**src/rtl/watchdog_timer.sv**
```systemverilog
// Watchdog timer: software-kicked down-counter that requests a fixed-length
// active-low reset pulse when a kick is missed or carries the wrong key.
module watchdog_timer #(
  parameter int unsigned       CNT_W        = 24,
  parameter logic [CNT_W-1:0]  DEFAULT_LOAD = CNT_W'(24'hFF_FFFF),
  parameter int unsigned       WARN_CYCLES  = 1024,
  parameter logic [31:0]       KICK_KEY     = 32'h5AA5_C33C,
  parameter int unsigned       BITE_CYCLES  = 4
) (
  input  logic        i_clk,
  input  logic        i_rst,
  input  logic        i_we,
  input  logic [1:0]  i_addr,
  input  logic [31:0] i_wdata,
  output logic [31:0] o_rdata,
  output logic        o_rst_wdt,
  output logic        o_irq
);

  localparam int unsigned    BW        = (BITE_CYCLES > 1) ? $clog2(BITE_CYCLES) : 1;
  localparam logic [BW-1:0]  BITE_LAST = BW'(BITE_CYCLES - 1);

  localparam logic [1:0] ADDR_CTRL  = 2'd0;
  localparam logic [1:0] ADDR_LOAD  = 2'd1;
  localparam logic [1:0] ADDR_KICK  = 2'd2;
  localparam logic [1:0] ADDR_COUNT = 2'd3;

  typedef enum logic [1:0] {
    ST_DISABLED = 2'd0,
    ST_RUNNING  = 2'd1,
    ST_BITE     = 2'd2
  } state_e;

  state_e           state_q, state_d;
  logic             en_q, en_d;
  logic             lock_q, lock_d;
  logic             warn_ie_q, warn_ie_d;
  logic             warn_q, warn_d;
  logic             last_bite_q, last_bite_d;
  logic [CNT_W-1:0] load_q, load_d;
  logic [CNT_W-1:0] count_q, count_d;
  logic [BW-1:0]    bite_cnt_q, bite_cnt_d;
  logic             rst_wdt_q, rst_wdt_d;
  logic             irq_q, irq_d;

  logic wr_ok;
  logic wr_ctrl;
  logic wr_load;
  logic wr_kick;
  logic kick_good;

  // Register writes are locked out for the whole reset pulse.
  assign wr_ok     = i_we && (state_q != ST_BITE);
  assign wr_ctrl   = wr_ok && (i_addr == ADDR_CTRL);
  assign wr_load   = wr_ok && (i_addr == ADDR_LOAD);
  assign wr_kick   = wr_ok && (i_addr == ADDR_KICK);
  assign kick_good = wr_kick && (i_wdata == KICK_KEY);

  always_comb begin
    state_d     = state_q;
    en_d        = en_q;
    lock_d      = lock_q;
    warn_ie_d   = warn_ie_q;
    warn_d      = warn_q;
    last_bite_d = last_bite_q;
    load_d      = load_q;
    count_d     = count_q;
    bite_cnt_d  = bite_cnt_q;

    if (wr_ctrl) begin
      if (!lock_q) begin
        en_d      = i_wdata[0];
        warn_ie_d = i_wdata[2];
      end
      lock_d = lock_q | i_wdata[1];
      if (i_wdata[8]) warn_d      = 1'b0;
      if (i_wdata[9]) last_bite_d = 1'b0;
    end

    if (wr_load && !lock_q) begin
      load_d = i_wdata[CNT_W-1:0];
    end

    case (state_q)
      ST_DISABLED: begin
        if (wr_ctrl && en_d) begin
          state_d = ST_RUNNING;
          count_d = load_d;
        end
      end
      ST_RUNNING: begin
        // A valid kick beats an expiring count in the same cycle.
        if (!en_d) begin
          state_d = ST_DISABLED;
        end else if (kick_good) begin
          count_d = load_d;
          warn_d  = 1'b0;
        end else if (wr_kick || (count_q == '0)) begin
          state_d    = ST_BITE;
          bite_cnt_d = '0;
        end else begin
          count_d = count_q - CNT_W'(1);
        end
      end
      ST_BITE: begin
        if (bite_cnt_q == BITE_LAST) begin
          last_bite_d = 1'b1;
          warn_d      = 1'b0;
          if (lock_q) begin
            state_d = ST_RUNNING;
            count_d = load_q;
          end else begin
            en_d    = 1'b0;
            state_d = ST_DISABLED;
          end
        end else begin
          bite_cnt_d = bite_cnt_q + BW'(1);
        end
      end
      default: begin
        state_d = ST_DISABLED;
      end
    endcase

    // Applied last so a simultaneous W1C of WARN loses to the set.
    if ((state_q == ST_RUNNING) && (state_d == ST_RUNNING) && !warn_q &&
        (32'(count_d) <= WARN_CYCLES)) begin
      warn_d = 1'b1;
    end

    rst_wdt_d = (state_d != ST_BITE);
    irq_d     = warn_q & warn_ie_q;
  end

  always_ff @(posedge i_clk or negedge i_rst) begin
    if (!i_rst) begin
      state_q     <= ST_DISABLED;
      en_q        <= 1'b0;
      lock_q      <= 1'b0;
      warn_ie_q   <= 1'b0;
      warn_q      <= 1'b0;
      last_bite_q <= 1'b0;
      load_q      <= DEFAULT_LOAD;
      count_q     <= DEFAULT_LOAD;
      bite_cnt_q  <= '0;
      rst_wdt_q   <= 1'b1;
      irq_q       <= 1'b0;
    end else begin
      state_q     <= state_d;
      en_q        <= en_d;
      lock_q      <= lock_d;
      warn_ie_q   <= warn_ie_d;
      warn_q      <= warn_d;
      last_bite_q <= last_bite_d;
      load_q      <= load_d;
      count_q     <= count_d;
      bite_cnt_q  <= bite_cnt_d;
      rst_wdt_q   <= rst_wdt_d;
      irq_q       <= irq_d;
    end
  end

  always_comb begin
    o_rdata = '0;
    case (i_addr)
      ADDR_CTRL:  o_rdata = {22'd0, last_bite_q, warn_q, 5'd0, warn_ie_q, lock_q, en_q};
      ADDR_LOAD:  o_rdata = 32'(load_q);
      ADDR_KICK:  o_rdata = '0;
      ADDR_COUNT: o_rdata = 32'(count_q);
      default:    o_rdata = '0;
    endcase
  end

  assign o_rst_wdt = rst_wdt_q;
  assign o_irq     = irq_q;

endmodule

```
**config.mk**
```make
export PLATFORM = ihp-sg13g2
export DESIGN_NAME = watchdog_timer
export DESIGN_NICKNAME = d
export VERILOG_FILES = /design/src/rtl/watchdog_timer.sv
export SDC_FILE = /design/constraint.sdc
export NUM_CORES = 1
export LEC_CHECK = 0
export ABC_AREA = 1
export BUFFER_PORTS_ARGS = -buffer_cell sg13g2_buf_2
export CORE_AREA = 20 20 162 165
export CTS_CLUSTER_DIAMETER = 200
export DETAILED_ROUTE_END_ITERATION = 8
export DIE_AREA = 0 0 182 185
export PLACE_DENSITY = 0.64
export SYNTH_ARGS = -nofsm -noshare
export SYNTH_HDL_FRONTEND = slang
export SYNTH_SLANG_ARGS = --single-unit
```
**constraint.sdc**
```tcl
create_clock -name i_clk -period 2.3 [get_ports i_clk]
set_input_delay 0.115 -clock i_clk [delete_from_list [all_inputs] [get_ports i_clk]]
set_output_delay 0.115 -clock i_clk [all_outputs]
set_load 0.03 [all_outputs]
```
==> run_results.csv <==
group,metric,value,unit
outcome,status,"finished, violations left",
outcome,violations,"max-fanout violations",
routing,firstDrtPassIters,4,
power,powerDensity,534,nW/um2
critical_path,cp_top_family,"simple AND/OR/NAND/NOR gates",
die,num_tap_cells,0,
clock_network,cts_tree,"built",
critical_path,r2r_slack,0.22,ns
global_routing,grt.overflow.total,0,
critical_path,cpPeakStageDelay,0.23,ns
power,p_clk_frac,0.293,
die,die_h,185,um
critical_path,criticalPathCategory,"flop to flop",
synthesis,ys_seq_elements,59,
clock_network,clk_pin_slew,0.03,ns
clock_network,insertion_delay,0.29,ns
routing,detail-route-antenna-nets,0,
power,power_leakage,698,nW
cells_and_area,n_fill_cell,1270,
power,p_seq_frac,0.423,
routing,viasPerCell,5.89,
place,dp_hpwl,16.4,mm
cells_and_area,area_growth,18.1,%
cells_and_area,finalNetCount,806,
critical_path,end_kind,"flop",
worst_hold_path,hold_path_class,"input port to flop",
synthesis,yosysUniqueCellTypes,29,
sta,drv_slew,0,
sta,setup_viol,0,
routing,wl_per_cell,26.3,um
routing,route.detailed.drc,0,
synthesis,synth.avg_cell_area,11.9,um2
synthesis,synth_sequential_area_ratio,0.367,
power,switching_share,0.306,
critical_path,slowest_stage,"dfrbpq_1",
sta,drv_fanout,1,
global_routing,gr-usage-all-layers,0.0824,
power,combPwrFrac,0.284,
clock_network,root_buffer,"buf_8",
clock_network,cts_sinks,59,
run,cap_violations,0,
cells_and_area,seqCellArea,2890,um2
synthesis,synth_ff_type,"dfrbpq_1",
power,worst_ir_drop_vdd,6290,uV
global_routing,grt_pass1_wl,30.9,mm
sta,post-route-period-util,0.905,
global_routing,grt_max_degree,17,
cells_and_area,diodes,0,
power,internal_power,3.45,mW
critical_path,r2r_end,"warn_q$_DFF_PN0_",
die,pin_count,71,
routing,drt_iter0_drc,217,
die,fp.coreArea,19800,um2
place,io_buffers,62,
cells_and_area,multi_input_area,4090,um2
critical_path,crit_arrival,2.25,ns
global_routing,grt_pass1_vias,4595,
cells_and_area,final_util,0.470,
die,die_w,182,um
sta,hold_violations,0,
global_routing,antenna_found_initial,0,
synthesis,yosys_warnings,1,
power,p_sw,1.52,mW
routing,routed-via-count,4548,
worst_hold_path,holdCritStartpoint,"i_wdata[8]",
critical_path,cp_max_fo,8,
cells_and_area,layout-drive-gt1-share,0.168,
synthesis,postSynthCellCount,664,
clock_network,numCtsBuffers,17,
clock_network,post_cts_resized,0,
critical_path,r2r_cells,17,
sta,skew,0.00934,ns
sta,period_needed,2.08,ns
sta,tightest_slew,0.416,ns
die,dieArea,33700,um2
die,rows,37,
critical_path,r2r_start,"lock_q$_DFFE_PN0P_",
synthesis,synth_area,7880,um2
place,gp_congestion,0.523,
critical_path,critPathLaunchType,"flop",
sta,fin_setup_tns,0,ns
sta,rsz0062_at_grt,"false",
clock_network,htreeDepth,4,
sta,fmaxAchievable,0.480,GHz
critical_path,cp_num_buf_inv,3,
critical_path,required,2.47,ns
sta,relSlewSlack,0.834,
critical_path,cp_cell_sequence,"inv_1 -> nand3_1 -> nor2b_2 -> nand2_2 -> nand2_2 -> nand2_2 -> buf_1 -> buf_1 -> a21oi_2 -> nand2b_1 -> nor3_2 -> nand2_1 -> nor2_1 -> nand2_1 -> nor2_2 -> nand3_1 -> nand2_1",
die,start_util,0.398,
routing,wl,20.3,mm
clock_network,cts_max_path_buffers,2,
worst_hold_path,hold_end,"load_q[8]$_DFF_PN1_",
worst_hold_path,hold_depth,2,
[state kept, by name, summed over array words and instances (netlist names)]
name	flops
en_q	1
lock_q	1
load_q	24
count_q	24
o_irq	1
warn_q	1
bite_cnt_q	2
warn_ie_q	1
last_bite_q	1
o_rst_wdt	1
state_q	2
[metrics by stage]
stage	hold WS (ns)	std cells	setup WS (ns)	power (mW)	instance area, um2
floorplan	0.209	671	0.832	3.11	7930
global placement	0.280	741	0.216	3.46	8400
detailed placement	0.296	741	0.200	3.49	8400
CTS	0.00617	769	0.149	4.97	9280
global route	0.000639	772	0.0744	5.22	9310
finish	0.0242	772	0.217	4.97	9310
[layer usage]
metal | global-route usage | vias to the layer above | part of all wire | routed length, um
Metal5 | 0 | - | 0.0058 | 117
Metal4 | 0.00516 | 7 | 0.066 | 1330
Metal3 | 0.131 | 123 | 0.45 | 9100
Metal2 | 0.204 | 2087 | 0.48 | 9740
Metal1 | - | 2331 | - | -
[logic make-up after synthesis]
logic type | Yosys count | synth area share
DFF | 59 | 0.367
AOI/OAI and AO/OA | 117 | 0.141
and+or+nand+nor | 362 | 0.378
other | 1 | 0.000921
buffers and inverters | 125 | 0.113
[power groups by stage]
stage	clock network (mW)	logic, mW	registers (mW)
final	1.46	1.41	2.10
after detailed placement	0	1.38	2.11
after CTS	1.47	1.40	2.10
after global placement	0	1.36	2.10
after floorplan	0	1.06	2.05
after global routing	1.51	1.58	2.13
[cell usage after synthesis (6+ instances only)]
cell type | count | share of area
nor2_2 | 16 | 0.022
inv_1 | 92 | 0.064
nand2_1 | 167 | 0.15
buf_4 | 9 | 0.017
nand2b_1 | 20 | 0.023
nand4_1 | 7 | 0.0097
nand2_2 | 18 | 0.025
nand3_1 | 33 | 0.038
nor2b_1 | 10 | 0.012
buf_1 | 13 | 0.012
o21ai_1 | 62 | 0.071
a21oi_1 | 42 | 0.048
dfrbpq_1 | 59 | 0.37
a21o_1 | 6 | 0.0097
nor3_1 | 8 | 0.0092
nor2_1 | 70 | 0.064
nor2b_2 | 6 | 0.0097
[worst register-to-register path, stage by stage (launching register included)]
cell	delay, ns
dfrbpq_1	0.23
inv_1	0.08
nand3_1	0.15
nor2b_2	0.10
nand2_2	0.08
nand2_2	0.06
nand2_2	0.11
buf_1	0.16
buf_1	0.21
a21oi_2	0.13
nand2b_1	0.10
nor3_2	0.13
nand2_1	0.08
nor2_1	0.08
nand2_1	0.08
nor2_2	0.05
nand3_1	0.08
nand2_1	0.04
[cell type report]
| cell class | count | area share |
|---|---|---|
| Multi-Input combinational cell | 479 | 0.439 |
| Sequential cell | 59 | 0.310 |
| Timing Repair Buffer | 108 | 0.103 |
| Clock buffer | 17 | 0.0805 |
| Inverter | 96 | 0.0573 |
| Tie cell | 8 | 0.00624 |
| Clock inverter | 5 | 0.00292 |
[cells in the final DEF, fill, tap and decap left out, types with 2 or more instances in the layout]
master and instances:
nand4_1 7, nor2_1 70, nand3b_1 2, nor2b_1 10, inv_1 97, buf_1 38
nand2_2 18, nor2_2 16, nor2b_2 6, dfrbpq_1 59, o21ai_1 62, dlygate4sd3_1 7
a21o_1 6, nand2b_1 20, a22oi_1 3, a21oi_2 3, nor3_2 3, nand3_1 33
buf_2 63, buf_16 16, tielo 8, inv_2 3, nand2_1 167, nor3_1 8
a21oi_1 42
[how the worst max path moves through the flow]
stage                               from               end  slack (ns)  cells past startpoint
global route        state_q[0]$_DFF_PN0_  warn_q$_DFF_PN0_        0.07                     18
detailed placement           i_wdata[17]  warn_q$_DFF_PN0_        0.20                     20
finish                lock_q$_DFFE_PN0P_  warn_q$_DFF_PN0_        0.22                     17
CTS                          i_wdata[14]  warn_q$_DFF_PN0_        0.15                     21
floorplan           count_q[7]$_DFF_PN1_  warn_q$_DFF_PN0_        0.83                     18
global placement             i_wdata[17]  warn_q$_DFF_PN0_        0.22                     20
[what timing repair did]
action                     CTS  global route
hold endpoints to repair     6             1
setup buffers                0             2
setup endpoints to repair    0             1
hold buffers                 6             1
No activity file was read; power rests on OpenSTA's default activity.
